<file path="config.mk">
export PLATFORM = asap7
export DESIGN_NAME = cpu_sequencer
export DESIGN_NICKNAME = d
export VERILOG_FILES = /design/src/rtl/cpu_sequencer_pkg.sv /design/src/rtl/cpu_sequencer_mem_wdog.sv /design/src/rtl/cpu_sequencer.sv
export SDC_FILE = /design/constraint.sdc
export NUM_CORES = 1
export LEC_CHECK = 0
export BUFFER_PORTS_ARGS = -buffer_cell BUFx2_ASAP7_75t_R
export CELL_PAD_IN_SITES_DETAIL_PLACEMENT = 0
export CELL_PAD_IN_SITES_GLOBAL_PLACEMENT = 1
export CORE_AREA = 1 1 8.7 8.9
export CORNER = TC
export CTS_BUF_LIST = BUFx8_ASAP7_75t_R
export DETAILED_ROUTE_END_ITERATION = 16
export DIE_AREA = 0 0 9.7 9.9
export PLACE_DENSITY_LB_ADDON = 0.25
export SLEW_MARGIN = 20
export SYNTH_ARGS = -nofsm -noshare
export SYNTH_HDL_FRONTEND = slang
export SYNTH_SLANG_ARGS = --single-unit
</file>
<file path="constraint.sdc">
# times in ps, capacitances in fF
create_clock -name clk -period 380 [get_ports clk]
set_input_delay 76 -clock clk [delete_from_list [all_inputs] [get_ports clk]]
set_output_delay 76 -clock clk [all_outputs]
set_load 2 [all_outputs]
</file>
<file path="src/rtl/cpu_sequencer_pkg.sv">
// rtl/cpu_sequencer_pkg.sv - shared state, opcode, ALU and PC-source encodings for the CPU sequencer
package cpu_sequencer_pkg;

  localparam logic [2:0] S_IDLE   = 3'd0;
  localparam logic [2:0] S_FETCH  = 3'd1;
  localparam logic [2:0] S_DECODE = 3'd2;
  localparam logic [2:0] S_EXEC   = 3'd3;
  localparam logic [2:0] S_MEM    = 3'd4;
  localparam logic [2:0] S_WB     = 3'd5;
  localparam logic [2:0] S_FAULT  = 3'd6;

  localparam logic [1:0] PC_INC    = 2'b00;
  localparam logic [1:0] PC_BRANCH = 2'b01;
  localparam logic [1:0] PC_JUMP   = 2'b10;

  localparam logic [3:0] ALU_ADD = 4'd0;
  localparam logic [3:0] ALU_SUB = 4'd1;
  localparam logic [3:0] ALU_AND = 4'd2;
  localparam logic [3:0] ALU_OR  = 4'd3;
  localparam logic [3:0] ALU_XOR = 4'd4;
  localparam logic [3:0] ALU_SLT = 4'd5;

  localparam logic [3:0] OP_ADD  = 4'd0;
  localparam logic [3:0] OP_SUB  = 4'd1;
  localparam logic [3:0] OP_AND  = 4'd2;
  localparam logic [3:0] OP_OR   = 4'd3;
  localparam logic [3:0] OP_XOR  = 4'd4;
  localparam logic [3:0] OP_SLT  = 4'd5;
  localparam logic [3:0] OP_ADDI = 4'd6;
  localparam logic [3:0] OP_ANDI = 4'd7;
  localparam logic [3:0] OP_ORI  = 4'd8;
  localparam logic [3:0] OP_XORI = 4'd9;
  localparam logic [3:0] OP_LW   = 4'd10;
  localparam logic [3:0] OP_SW   = 4'd11;
  localparam logic [3:0] OP_BEQ  = 4'd12;
  localparam logic [3:0] OP_BNE  = 4'd13;
  localparam logic [3:0] OP_J    = 4'd14;
  localparam logic [3:0] OP_JAL  = 4'd15;

  typedef struct packed {
    logic       mem_req;
    logic       mem_we;
    logic       addr_sel;
    logic       ir_load;
    logic       pc_write;
    logic [1:0] pc_src;
    logic       reg_write;
    logic       alu_src;
    logic [3:0] alu_op;
    logic       mem_to_reg;
    logic       link;
  } ctrl_t;

  // Register and immediate forms of the same operation share one ALU code.
  function automatic logic [3:0] alu_for(input logic [3:0] op);
    case (op)
      OP_SUB:           return ALU_SUB;
      OP_AND, OP_ANDI:  return ALU_AND;
      OP_OR,  OP_ORI:   return ALU_OR;
      OP_XOR, OP_XORI:  return ALU_XOR;
      OP_SLT:           return ALU_SLT;
      default:          return ALU_ADD;
    endcase
  endfunction

endpackage

</file>
<file path="src/rtl/cpu_sequencer_mem_wdog.sv">
// rtl/cpu_sequencer_mem_wdog.sv - memory stall watchdog, pulses timeout on the TIMEOUT-th unacked request cycle
module cpu_sequencer_mem_wdog #(
  parameter int TIMEOUT = 15
) (
  input  logic clk,
  input  logic rst_n,
  input  logic req,
  input  logic ack,
  output logic timeout
);

  localparam logic [7:0] LIMIT = 8'(TIMEOUT - 1);

  logic [7:0] count;

  always_ff @(posedge clk or negedge rst_n) begin
    if (!rst_n) begin
      count <= 8'd0;
    end else if (req && !ack) begin
      count <= (count == 8'hFF) ? count : count + 8'd1;
    end else begin
      count <= 8'd0;
    end
  end

  // count holds prior stall cycles, so this fires on the stall cycle that reaches TIMEOUT; ack wins.
  assign timeout = req && !ack && (count >= LIMIT);

endmodule

</file>
<file path="src/rtl/cpu_sequencer.sv">
// rtl/cpu_sequencer.sv - multi-cycle FETCH/DECODE/EXEC/MEM/WB control sequencer with memory watchdog
module cpu_sequencer
  import cpu_sequencer_pkg::*;
#(
  parameter int TIMEOUT = 15
) (
  input  logic        clk,
  input  logic        rst_n,
  input  logic        run,
  input  logic [3:0]  opcode,
  input  logic        alu_zero,
  input  logic        mem_ack,
  output logic        mem_req,
  output logic        mem_we,
  output logic        addr_sel,
  output logic        ir_load,
  output logic        pc_write,
  output logic [1:0]  pc_src,
  output logic        reg_write,
  output logic        alu_src,
  output logic [3:0]  alu_op,
  output logic        mem_to_reg,
  output logic        link,
  output logic [2:0]  state,
  output logic        fault,
  output logic [15:0] instret
);

  logic [2:0]  state_q, state_d;
  logic [15:0] instret_q;
  logic        retire;
  logic        timeout;
  ctrl_t       ctl;

  cpu_sequencer_mem_wdog #(.TIMEOUT(TIMEOUT)) u_mem_wdog (
    .clk     (clk),
    .rst_n   (rst_n),
    .req     (ctl.mem_req),
    .ack     (mem_ack),
    .timeout (timeout)
  );

  always_comb begin
    ctl        = '0;
    ctl.alu_op = ALU_ADD;
    state_d    = state_q;
    retire     = 1'b0;
    case (state_q)
      S_IDLE: if (run) state_d = S_FETCH;
      S_FETCH: begin
        ctl.mem_req = 1'b1;
        if (mem_ack) begin
          ctl.ir_load  = 1'b1;
          ctl.pc_write = 1'b1;
          state_d      = S_DECODE;
        end
      end
      S_DECODE: state_d = S_EXEC;
      S_EXEC: begin
        case (opcode)
          OP_ADD, OP_SUB, OP_AND, OP_OR, OP_XOR, OP_SLT: begin
            ctl.alu_op = alu_for(opcode);
            state_d    = S_WB;
          end
          OP_ADDI, OP_ANDI, OP_ORI, OP_XORI: begin
            ctl.alu_src = 1'b1;
            ctl.alu_op  = alu_for(opcode);
            state_d     = S_WB;
          end
          OP_LW, OP_SW: begin
            ctl.alu_src = 1'b1;
            state_d     = S_MEM;
          end
          OP_BEQ, OP_BNE: begin
            ctl.alu_op = ALU_SUB;
            // BEQ takes on zero, BNE on non-zero.
            if ((opcode == OP_BEQ) == alu_zero) begin
              ctl.pc_write = 1'b1;
              ctl.pc_src   = PC_BRANCH;
            end
            retire = 1'b1;
          end
          OP_J: begin
            ctl.pc_write = 1'b1;
            ctl.pc_src   = PC_JUMP;
            retire       = 1'b1;
          end
          default: begin
            ctl.pc_write  = 1'b1;
            ctl.pc_src    = PC_JUMP;
            ctl.reg_write = 1'b1;
            ctl.link      = 1'b1;
            retire        = 1'b1;
          end
        endcase
      end
      S_MEM: begin
        ctl.mem_req  = 1'b1;
        ctl.addr_sel = 1'b1;
        ctl.mem_we   = (opcode == OP_SW);
        if (mem_ack) begin
          if (opcode == OP_SW) retire = 1'b1;
          else                 state_d = S_WB;
        end
      end
      S_WB: begin
        ctl.reg_write  = 1'b1;
        ctl.mem_to_reg = (opcode == OP_LW);
        retire         = 1'b1;
      end
      S_FAULT: state_d = S_FAULT;
      default: state_d = S_IDLE;
    endcase
    if (retire) state_d = run ? S_FETCH : S_IDLE;
    if (timeout) state_d = S_FAULT;
  end

  always_ff @(posedge clk or negedge rst_n) begin
    if (!rst_n) begin
      state_q   <= S_IDLE;
      instret_q <= 16'd0;
    end else begin
      state_q <= state_d;
      if (retire) instret_q <= instret_q + 16'd1;
    end
  end

  assign mem_req    = ctl.mem_req;
  assign mem_we     = ctl.mem_we;
  assign addr_sel   = ctl.addr_sel;
  assign ir_load    = ctl.ir_load;
  assign pc_write   = ctl.pc_write;
  assign pc_src     = ctl.pc_src;
  assign reg_write  = ctl.reg_write;
  assign alu_src    = ctl.alu_src;
  assign alu_op     = ctl.alu_op;
  assign mem_to_reg = ctl.mem_to_reg;
  assign link       = ctl.link;
  assign state      = state_q;
  assign fault      = (state_q == S_FAULT);
  assign instret    = instret_q;

endmodule

</file>
# Word-level counts from Yosys, hierarchy flattened
# Memory sizes are Yosys's and may differ from the RTL's.
# Cells that the tools add are included.
[op_classes]
addsub = 2
order_cmp = 1
eq_ne = 29
mux = 30
reduce_logical = 15
[op_table]
columns = ["cell", "n"]
rows = [
  ["4-bit equality test (second input constant)", 7],
  ["3-bit 2-to-1 mux", 7],
  ["3-bit one-hot mux with 7 select lines", 1],
  ["16-bit by 1-bit adder with 16-bit output (second input constant)", 1],
  ["4-bit by 3-bit equality test with 1-bit output (second input constant)", 4],
  ["8-bit 2-to-1 mux", 2],
  ["4-bit != test (second input constant)", 4],
  ["15-bit OR reduction", 1],
  ["3-bit one-hot mux with 2 select lines", 2],
  ["4-bit one-hot mux with 3 select lines", 1],
  ["12-bit OR reduction", 1],
  ["6-bit OR reduction", 2],
  ["1-bit 2-to-1 mux", 10],
  ["10-bit OR reduction", 1],
  ["3-bit equality test (second input constant)", 3],
  ["8-bit by 1-bit adder with 8-bit output (second input constant)", 1],
  ["4-bit by 2-bit equality test with 1-bit output (second input constant)", 2],
  ["8-bit equality test (second input constant)", 1],
  ["8-bit by 4-bit greater-or-equal comparator with 1-bit output (second input constant)", 1],
  ["3-bit by 2-bit equality test with 1-bit output (second input constant)", 2],
  ["2-bit 2-to-1 mux", 3],
  ["6-bit AND reduction", 1],
  ["2-bit OR reduction", 3],
  ["5-bit 2-to-1 mux", 1],
  ["13 further kinds", 15],
]
[totals]
reg_bits = 27
mem_bits_ro = 96
in_bits = 9
out_inout_bits = 35
wordCells = 82
memories = 2
[mem_list]
columns = ["name", "words", "width", "rd", "rd_ports_with_merged_regs", "wr", "line_no", "text"]
rows = [
  ["(no name shown)", 16, 3, 1, 0, 0, "cpu_sequencer_pkg.sv:56", "case (op)"],
  ["(no name shown)", 16, 3, 1, 0, 0, "cpu_sequencer_pkg.sv:56", ""],
]

# Logic depth before layout (Yosys ltp)
# Gate-level depths: netlist (run 1).
[logic_depth]
word_depth = 7
depth_mapped = 9
mapped_depth_nobuf = 6

# Cells and area by module
# Synthesis (run 1) repeated with hierarchy kept, for this count alone.
[unflattened]
cells_unflattened = 188
area_unflattened_um2 = 25.996
[modules_own_cells]
columns = ["module", "instances", "cells_per_inst", "area_per_inst_um2", "seq_area_each_um2"]
rows = [
  ["cpu_sequencer", 1, 145, 19.668, 7.203],
  ["cpu_sequencer_mem_wdog", 1, 43, 6.328, 3.033],
]

# Least setup slack after synthesis (run 1)
# No wires, ideal clock.
[synth_path]
kind = "input to register"
start = "input opcode[2]"
end = "register instret_q[15], in the netlist instret[15]"
setup_ps = 27.8
arrival_time_ps = 294.1
required_time_ps = 352.2
path_slack_ps = 58.2
cell_stages = 8
n_path_buf = 2
cell_sequence = "BUFx3 > INVx1 > AND4x1 > AND3x1 > OA211x2 > BUFx6f > AND5x2 > XNOR2x1"
[synth_via]
elab_chain_cells = 4
word_cells_on_any_way = 17
classes_between = "11 x eq/ne; 4 x mux; 2 x reduce/logical"
[synth_rtl]
columns = ["item", "line_no", "text"]
rows = [
  ["from (decl)", "cpu_sequencer.sv:10", "input logic [3:0] opcode,"],
  ["4-bit equality test (tied with other cells)", "cpu_sequencer.sv:60, cpu_sequencer.sv:102", ""],
  ["12-bit OR reduction (no source line) or 1-bit 2-to-1 mux (tied branches)", "--", ""],
  ["1-bit 2-to-1 mux, on equally long branches", "cpu_sequencer.sv:60, cpu_sequencer.sv:101", ""],
  ["1-bit one-hot mux with 3 select lines *", "cpu_sequencer.sv:48", "case (state_q)"],
  ["to (signal assigned)", "cpu_sequencer.sv:124", "if (retire) instret_q <= instret_q + 16'd1;"],
  ["to (decl)", "cpu_sequencer.sv:30", "logic [15:0] instret_q;"],
]
# Mark *: on every way between the ends. The rest lies on a longest branch, timed or not.
# A chain may end at the register's enable or synchronous reset.

# Final worst setup path (run 1)
[layout_path]
start = "register state_q[2], in the netlist state[2]"
end = "output link"
[layout_via]
elab_chain_cells = 2
[layout_rtl]
columns = ["item", "line_no", "text"]
rows = [
  ["from (decl)", "cpu_sequencer.sv:29", "logic [2:0] state_q, state_d;"],
  ["from (signal assigned)", "cpu_sequencer.sv:123", "state_q <= state_d;"],
  ["3-bit by 2-bit equality test with 1-bit output", "cpu_sequencer.sv:48", ""],
  ["1-bit 2-to-1 mux", "cpu_sequencer.sv:48", ""],
  ["to (decl)", "cpu_sequencer.sv:23", "output logic link,"],
]
# No other way between the ends.

==> results of run 1 <==
[cell usage in the layout (no fill, tap or decap), types with 5 or more instances in the layout]
cell type    instances
AND2x2               9
AND3x1              16
AND4x1               9
AO21x1               6
BUFx2               42
BUFx3                5
DFFASRHQNx1         27
INVx1               29
NAND2x1              6
NOR2x1               8
OA211x2              6
OA21x2               6
OAI21x1              6
OR3x1               11
TIEHIx1             27
XNOR2x1              6
XNOR2x2              6
[final timing paths]
kind	from	to	slack [ps]	cells past startpoint
worst max-delay path	state[2]	link	15	4
worst min-delay path	rst_n	instret[7]	46	1
worst max register to register	state[2]	instret[15]	62	6
max in group asynchronous	rst_n	u_mem_wdog.count[6]	307	1
min in group clk	instret[14]	instret[14]	58	1
worst min register to register	instret[14]	instret[14]	58	1
[repair_timing]
action | 4_1_cts | 5_1_grt
setup buffers | 0 | 2
hold endpoints to repair | 0 | 0
endpoints found under the setup margin | 0 | 3
[power by group through the flow]
stage | sequential [W] | combinational (W) | clock [W]
2_1_floorplan | 0.000110 | 0.000137 | 0
3_3_place_gp | 0.000119 | 0.000161 | 0
3_5_place_dp | 0.000119 | 0.000161 | 0
4_1_cts | 0.000117 | 0.000162 | 0.0000534
5_1_grt | 0.000117 | 0.000174 | 0.0000553
6_report | 0.000115 | 0.000165 | 0.0000525
[registers in the layout (all words and copies together), names as in the netlist]
signal	flops
u_mem_wdog.count	8
state	3
instret	16
[area by class of cell]
cell class / instances / area, µm²
Sequential cell: 27 / 10.2
Fill cell: 338 / 27.3
Tap cell: 56 / 1.63
Clock inverter: 1 / 0.0437
Tie cell: 28 / 1.22
Inverter: 30 / 1.43
Timing Repair Buffer: 47 / 3.50
Multi-Input combinational cell: 112 / 12.1
Clock buffer: 3 / 0.525
[kinds of logic (layout without fill, tap and decap cells)]
family                    count (synthesis)  in the layout  share of synthesized area
and+or+nand+nor                          70             70                      0.265
buffers and inverters                    44             81                      0.109
AOI/OAI and AO/OA                        28             28                      0.122
DFF                                      27             27                      0.408
xor gates and xnor gates                 14             14                     0.0929
other                                     2             28                    0.00348
[per-layer routing]
metal  share of wire  vias to the layer above  global-route usage  wire [µm]
M7                 0                        -                   0          0
M6                 0                        0                   0          0
M5             0.028                        0              0.0198         12
M2              0.44                      941               0.138        190
M4             0.088                       13              0.0236         38
M3              0.44                       82              0.0937        192
M1                 -                      700                   -          -
[through the flow]
stage               instance area (µm²)  hold slack, ps  power, W  worst slack [ps]
finish                             30.6            45.8  0.000333              14.7
global route                       30.6            49.0  0.000346              7.61
CTS                                30.5            48.2  0.000332              3.19
detailed placement                 29.9            58.8  0.000280              55.2
global placement                   29.9            58.3  0.000279              56.2
floorplan                          26.2            54.8  0.000247              58.2
[critical path, cell delays in order (launching register included)]
cell and delay, ps:
DFFASRHQNx1 98, AND3x1 53, AND4x1 45, AND2x2 25
BUFx2 20
==> summary.txt, run 1 <==
Run status
  • Status: finished clean

Critical path
  • Crit end category: output port
  • CP Data Arrival Time: 289 ps
  • Crit path kind: reg -> out
  • Crit Path Max Fanout: 7
  • Crit start category: register
  • Worst path required time: 304 ps

Placement
  • Routability Congestion: 0.512
  • Dpl cells: 298
  • DP HPWL: 335 µm
  • IO Port Bufs: 42

Synthesis
  • Area leader, netlist: DFFASRHQNx1
  • Synth top cells by count: 28 x INVx1, 27 x DFFASRHQNx1, 16 x AND3x1
  • Seq/Total Area, Yosys: 0.408
  • Warnings, synthesis: 1
  • Cells after synthesis: 185
  • Top cells by area, synth: DFFASRHQNx1 41%, AND3x1 5.6%, INVx1 4.9%, XNOR2x1 4.2%, OR3x1 3.8%
  • Prevailing post-synth register cell: DFFASRHQNx1
  • Cell area after synthesis: 25.1 µm²
  • Yosys top cell area share: 0.408
  • Synth unique cells: 30
  • Syn avg cell area: 0.136 µm²
  • Most common cell in the netlist: INVx1
  • Asr flop ratio synth: 1.00
  • Seq cells post-synth: 27

Clock network
  • H-tree levels: 1
  • Register clock-pin slew on the reported worst setup and hold paths: 18 ps
  • Cts-stage hold buffer count: 0
  • CTS Buf Count: 3
  • Clock Path Buffers: 2
  • Clk Latency, worst-skew pair: 46 ps
  • CTS tree: done
  • Root buf cell: BUFx8
  • CTS resizes: 0
  • Sink Count: 27

Floorplan
  • Row Count: 28
  • Die Area: 96.0 µm²
  • Ports: 44
  • Initial Utilization: 0.433
  • Die Span Y: 9.90 µm
  • Core area: 58.0 µm²
  • Die width: 9.70 µm

Pwr
  • Net Sw Power: 0.000126 W
  • Clock share of power: 0.158
  • Leak: 23.3 nW
  • Pwr/cell area: 10900 nW/µm²
  • Seq pwr share: 0.347
  • Pint: 0.000206 W
  • Sw Share: 0.380
  • Peak VDD IR: 2.41 mV
  • Combinational share of power: 0.495

STA
  • Fin. Hold Viols: 0
  • Period utilization: 0.961
  • Slew @ Worst Pin: 119 ps
  • RSZ-0062 raised after global routing: false
  • Max transition margin: 0.630
  • Post-route setup TNS: 0 ps
  • Fin crit period: 365 ps
  • Fmax: 2.74 GHz
  • Clk_skew: 2.08 ps
  • Final Setup Violations: 0
  • Slew Limit Fails: 0

Drt
  • DRT Wirelength: 433 µm
  • Starting DRT DRC Count: 46
  • Pre-antenna DRT Iters: 4
  • Post-route ant nets: 0
  • Vias: 1736
  • Number of remaining DRC errors: 0
  • Via/cell ratio: 5.71
  • Wire per inst: 1.42 µm

Layout
  • Final non-filler cell total: 304
  • Final nets: 258
  • Final Core Density: 0.529
  • Share of cells above drive strength 1: 0.343
  • Synthesis-to-layout area growth: 22.1%
  • N_diodes: 0

Run
  • Max-cap viol count: 0

GRT
  • Global-route wire length before repair: 716 µm
  • GRT overflow: 0
  • Largest net degree at the start of global routing: 28
  • GRT Total Usage: 0.0555
  • Vias in the first global route: 1598

Min path
  • Hold WC Path Type: in -> async
(Power assumes the default switching activity.)
==> run 2, diff against run 1 <==
--- a/config.mk
+++ b/config.mk
@@ -8,11 +8,11 @@
 export BUFFER_PORTS_ARGS = -buffer_cell BUFx2_ASAP7_75t_R
 export CELL_PAD_IN_SITES_DETAIL_PLACEMENT = 0
 export CELL_PAD_IN_SITES_GLOBAL_PLACEMENT = 1
-export CORE_AREA = 1 1 8.7 8.9
+export CORE_AREA = 1 1 9.1 9.3
 export CORNER = TC
 export CTS_BUF_LIST = BUFx8_ASAP7_75t_R
 export DETAILED_ROUTE_END_ITERATION = 16
-export DIE_AREA = 0 0 9.7 9.9
+export DIE_AREA = 0 0 10.1 10.3
 export PLACE_DENSITY_LB_ADDON = 0.25
 export SLEW_MARGIN = 20
 export SYNTH_ARGS = -nofsm -noshare
==> constraint.sdc (replaced) <==
# times in ps, capacitances in fF
create_clock -name clk -period 300 [get_ports clk]
set_input_delay 60 -clock clk [delete_from_list [all_inputs] [get_ports clk]]
set_output_delay 60 -clock clk [all_outputs]
set_load 2 [all_outputs]
==> run 2 against run 1 <==
- the run now ends with negative setup slack unresolved
- design area rose by 7.7%
- register-to-register slack worse by 51 ps
- clock power rose by 29%
- total power increased by 39%
- global-route usage is 0.26 points higher
- clock skew decreased by 0.21 ps
- clock-buffer cell count unchanged
- final cell count up 7.6%
- via count rose by 7.2%
==> summary.txt, run 2 (synthesized netlist as in run 1, its figures left out) <==
Critical path
  • Setup crit start: state[2]
  • Crit start category: register
  • CP top delay family: simple AND/OR/NAND/NOR gates
  • Crit end category: output port
  • CP max stage cell: DFFASRHQNx1
  • CP Data Arrival Time: 243 ps
  • R2R depth: 7
  • Reg-to-reg slack, setup: 11 ps
  • FF-to-FF End: instret[10]
  • Worst path required time: 240 ps
  • Crit path kind: reg -> out
  • FF-to-FF Start: state[2]
  • Buffers and inverters on the worst path: 2
  • Crit Path Max Fanout: 4
  • WP depth: 5
  • Worst setup path endpoint: pc_write
  • Max incr delay on CP: 61 ps
  • Crit path cell chain: BUFx6f, AND3x4, AND5x2, OR3x1, BUFx3

STA
  • Post-route setup slack: -2.59 ps
  • Fmax: 3.30 GHz
  • Period utilization: 1.01
  • Final Setup Violations: 3
  • Fin crit period: 303 ps
  • Fin. Hold Viols: 0
  • RSZ-0062 raised after global routing: true
  • Max transition margin: 0.625
  • Slew Limit Fails: 0
  • Slew @ Worst Pin: 120 ps
  • Clk_skew: 1.86 ps
  • Post-route setup TNS: -6.61 ps

GRT
  • Vias in the first global route: 1771
  • Global-route wire length before repair: 795 µm
  • Largest net degree at the start of global routing: 28
  • GRT overflow: 0
  • GRT Total Usage: 0.0581

Layout
  • Share of cells above drive strength 1: 0.408
  • Most frequent cells in the layout: 38 x BUFx2, 27 x INVx1, 27 x DFFASRHQNx1, 27 x TIEHIx1, 25 x BUFx3
  • Final Core Density: 0.506
  • Final design area excluding fillers: 33.0 µm²
  • Final non-filler cell total: 327
  • Max FFs per register: 16
  • Most common cell after layout, fill and taps aside: BUFx2
  • Fill cell count: 358
  • Synthesis-to-layout area growth: 31.4%
  • Final nets: 277
  • N_diodes: 0

Clock network
  • Clock Path Buffers: 2
  • CTS tree: done
  • Clk Latency, worst-skew pair: 46 ps
  • CTS Buf Count: 3
  • Root buf cell: BUFx8
  • Register clock-pin slew on the reported worst setup and hold paths: 18 ps
  • H-tree levels: 1
  • Sink Count: 27
  • Cts-stage hold buffer count: 0

Placement
  • DP HPWL: 366 µm
  • Area after DPL: 31.5 µm²
  • Dpl cells: 318
  • IO Port Bufs: 42
  • Routability Congestion: 0.538

Floorplan
  • Die Area: 104 µm²
  • Row Count: 30
  • Initial Utilization: 0.385
  • Die Span Y: 10.3 µm
  • Ports: 44
  • Die width: 10.1 µm
  • Core area: 65.2 µm²

Drt
  • Post-route ant nets: 0
  • DRT Wirelength: 476 µm
  • Number of remaining DRC errors: 0
  • Via/cell ratio: 5.69
  • Vias: 1861
  • Starting DRT DRC Count: 31
  • Wire per inst: 1.46 µm
  • Pre-antenna DRT Iters: 4
  • Post-route M2 wirelength: 191 µm
  • Routed wl M4: 49 µm
  • M3 WL: 217 µm

Pwr
  • Power Total: 0.000463 W
  • Peak VDD IR: 3.22 mV
  • Leak: 26.9 nW
  • Pwr/cell area: 14000 nW/µm²

Run status
  • Status: finished with violations
  • Failing checks: negative setup slack

Run
  • Max-cap viol count: 0

Min path
  • Hold WC Path Type: in -> async
run 2: repair_timing:
| action | CTS | global route |
|---|---|---|
| gates resized for setup | 9 | 2 |
| setup buffers | 5 | 1 |
| pin swaps | 6 | 4 |
| setup endpoints to repair | 10 | 6 |
run 2: report_power, final:
part / leakage [nW] / switching, W / internal, W / total, W
clock: 0.767 / 0.0000324 / 0.0000351 / 0.0000675
sequential: 4.63 / 0.0000196 / 0.000118 / 0.000138
combinational: 21.5 / 0.000119 / 0.000139 / 0.000258
total: 26.9 / 0.000171 / 0.000292 / 0.000463
run 2: final cells by class:
cell class | count | area [µm²] | share of cell area
inverters | 30 | 1.44 | 0.0437
tie cells | 28 | 1.22 | 0.0371
clock inverters | 1 | 0.0583 | 0.00177
well taps | 60 | 1.75 | 0.0530
repair buffers | 66 | 5.39 | 0.163
multi-input cells | 112 | 12.4 | 0.375
clock buffers | 3 | 0.525 | 0.0159
flip-flops and latches | 27 | 10.2 | 0.310
run 2: worst reg2reg max path: cells and delay by family, from the launching register on:
family                    cells  stage delay, ps
buffers and inverters         2              44
DFF                           1              59
and+or+nand+nor               2              70
xor gates and xnor gates      1              25
AOI/OAI and AO/OA             2              72
run 2: how the worst min path moves through the flow:
stage	from	endpoint	slack, ps	cells after the start
after floorplan	rst_n	instret[0]	39	0
after global placement	instret[10]	instret[10]	58	1
after detailed placement	instret[10]	instret[10]	59	1
after CTS	rst_n	instret[0]	32	1
after global routing	rst_n	instret[3]	32	1
final	rst_n	instret[0]	30	1
run 2: stage by stage:
step	worst slack, ps	hold WS (ps)
floorplan	-0.335	38.8
global placement	9.50	58.4
detailed placement	6.34	58.9
CTS	-5.97	32.4
global route	-10.1	31.7
finish	-2.59	30.0
run 2: layer usage:
metal	GRT usage	up-vias	share of wire
M1	-	740	-
M2	0.133	1021	0.40
M3	0.106	84	0.46
M4	0.0247	16	0.10
M5	0.0234	0	0.038
M6	0	0	0
M7	0	-	0
==> run 3, diff against run 2 <==
--- a/config.mk
+++ b/config.mk
@@ -8,12 +8,11 @@
 export BUFFER_PORTS_ARGS = -buffer_cell BUFx2_ASAP7_75t_R
 export CELL_PAD_IN_SITES_DETAIL_PLACEMENT = 0
 export CELL_PAD_IN_SITES_GLOBAL_PLACEMENT = 1
-export CORE_AREA = 1 1 9.1 9.3
+export CORE_AREA = 1 1 9.2 9.4
 export CORNER = TC
-export CTS_BUF_LIST = BUFx8_ASAP7_75t_R
 export DETAILED_ROUTE_END_ITERATION = 16
-export DIE_AREA = 0 0 10.1 10.3
-export PLACE_DENSITY_LB_ADDON = 0.25
+export DIE_AREA = 0 0 10.2 10.4
+export PLACE_DENSITY_LB_ADDON = 0.1
 export SLEW_MARGIN = 20
 export SYNTH_ARGS = -nofsm -noshare
 export SYNTH_HDL_FRONTEND = slang
==> run 3 against run 2 <==
- the run still ends with negative setup slack unresolved
- utilization is 0.52 points higher
- die area rose by 2.0%
- global-route usage is 0.063 points lower
- sequential power about the same
- non-clock buffer count rose by 8
- final cell count rose by 2.8%
- first-iteration DRC count shrank 29%
- sequential share of layout area fell by 0.72 points
- sequential cell count did not move
- largest cell class unchanged
- highest routed layer unchanged
==> summary.txt, run 3 (synthesized netlist as in run 1, its figures left out) <==
Layout
  • Most frequent cells in the layout: 38 x BUFx3, 33 x BUFx2, 27 x DFFASRHQNx1, 27 x TIEHIx1, 26 x INVx1
  • Max FFs per register: 16
  • Most common cell after layout, fill and taps aside: BUFx3
  • Final design area excluding fillers: 33.8 µm²
  • Final Core Density: 0.511
  • Share of cells above drive strength 1: 0.428
  • Final nets: 286
  • N_diodes: 0
  • Final non-filler cell total: 336
  • Synthesis-to-layout area growth: 34.6%

Critical path
  • Setup crit start: state[1]
  • Worst path required time: 240 ps
  • Crit Path Max Fanout: 4
  • Crit start category: register
  • Crit end category: output port
  • FF-to-FF Start: state[2]
  • Crit path kind: reg -> out
  • CP Data Arrival Time: 257 ps

Clock network
  • CTS Buf Count: 3
  • Root buf cell: BUFx2
  • Clk Latency, worst-skew pair: 53 ps
  • H-tree levels: 1
  • Sink Count: 27
  • Clock Path Buffers: 2
  • CTS tree: done
  • Register clock-pin slew on the reported worst setup and hold paths: 49 ps

Placement
  • Routability Congestion: 0.523
  • Dpl cells: 321
  • DP HPWL: 380 µm
  • Area after DPL: 31.8 µm²
  • IO Port Bufs: 42

STA
  • Fin crit period: 317 ps
  • Final Setup Violations: 8
  • Slew Limit Fails: 0
  • Post-route setup slack: -16.6 ps
  • Max transition margin: 0.623
  • Fmax: 3.16 GHz
  • Clk_skew: 6.14 ps
  • Post-route setup TNS: -56.2 ps
  • RSZ-0062 raised after global routing: true
  • Slew @ Worst Pin: 121 ps
  • Period utilization: 1.06
  • Fin. Hold Viols: 0

Pwr
  • Combinational share of power: 0.604
  • Pint: 0.000282 W
  • Power Total: 0.000458 W
  • Sw Share: 0.385
  • Seq pwr share: 0.296
  • Net Sw Power: 0.000177 W
  • Leak: 29.0 nW
  • Pwr/cell area: 13600 nW/µm²
  • Peak VDD IR: 3.18 mV
  • Clock share of power: 0.100

Floorplan
  • Die Area: 106 µm²
  • Initial Utilization: 0.380
  • Die width: 10.2 µm
  • Ports: 44
  • Core area: 66.0 µm²
  • Die Span Y: 10.4 µm
  • Row Count: 30

Drt
  • DRT Wirelength: 495 µm
  • Starting DRT DRC Count: 22
  • Via/cell ratio: 5.75
  • Top Metal Used: M5
  • Post-route ant nets: 0
  • Wire per inst: 1.47 µm
  • Post-route M2 wirelength: 199 µm
  • Routed wl M4: 55 µm
  • M3 WL: 225 µm
  • Number of remaining DRC errors: 0
  • Pre-antenna DRT Iters: 2
  • Vias: 1931

GRT
  • GRT overflow: 0
  • GRT Total Usage: 0.0575
  • Global-route wire length before repair: 797 µm
  • Vias in the first global route: 1768
  • Largest net degree at the start of global routing: 28

Min path
  • Hold WC Path Type: in -> async

Run status
  • Status: finished with violations
  • Failing checks: negative setup slack

Run
  • Max-cap viol count: 0
-- run 3: cell types whose count changed in the layout (fill, tap and decap cells not counted) --
cell     change
BUFx3       +13
BUFx2        -5
BUFx6f       +3
BUFx8        -3
AND2x2       -2
AND2x4       +2
AND5x1       +1
AND5x2       -1
INVx1        -1
INVx4        +1
OA211x2      +1
-- run 3: cell type report --
type	instances	area, µm²
well taps	60	1.75
inverters	30	1.46
clock buffers	3	0.219
clock inverters	1	0.0875
fillers	387	32.3
tie cells	28	1.22
multi-input cells	113	12.4
repair buffers	74	6.39
flip-flops and latches	27	10.2
-- run 3: layer usage --
metal / up-vias / global-route usage
M1: 760 / -
M2: 1065 / 0.139
M3: 88 / 0.100
M4: 18 / 0.0295
M5: 0 / 0.0169
M6: 0 / 0
M7: - / 0
-- run 3: worst paths after layout --
check,end,slack [ps],depth (start not counted)
setup / recovery,link,-17,5
hold / removal,instret[6],18,1
setup reg to reg,state[0],8,8
hold reg to reg,instret[11],56,1
max in group asynchronous,state[0],253,1
min in group clk,state[0],33,2
-- run 3: stage by stage --
| step | hold slack, ps | worst slack, ps |
|---|---|---|
| 6_report | 18.0 | -16.6 |
| 5_1_grt | 19.4 | -28.9 |
| 4_1_cts | 18.8 | -22.0 |
| 3_5_place_dp | 59.0 | 5.10 |
| 3_3_place_gp | 58.7 | 6.64 |
| 2_1_floorplan | 38.8 | -0.335 |
-- run 3: what timing repair did --
| action | CTS | global route |
|---|---|---|
| pin swaps | 9 | 7 |
| gates resized for setup | 17 | 8 |
| endpoints found under the setup margin | 12 | 15 |
| hold buffers | 0 | 0 |
| cloned | 0 | 1 |
| setup buffers | 5 | 5 |
-- run 3: power groups by stage --
stage,sequential (W),combinational [W],clock (W)
final,0.000136,0.000277,0.0000458
after global routing,0.000137,0.000290,0.0000502
after CTS,0.000135,0.000257,0.0000469
after detailed placement,0.000143,0.000236,0
after global placement,0.000143,0.000238,0
after floorplan,0.000139,0.000174,0
-- run 3: critical path, stage by stage (launching register included) --
cell	delay, ps
DFFASRHQNx1	76
INVx2	17
AND3x4	30
AND4x2	40
AND2x2	22
BUFx3	18
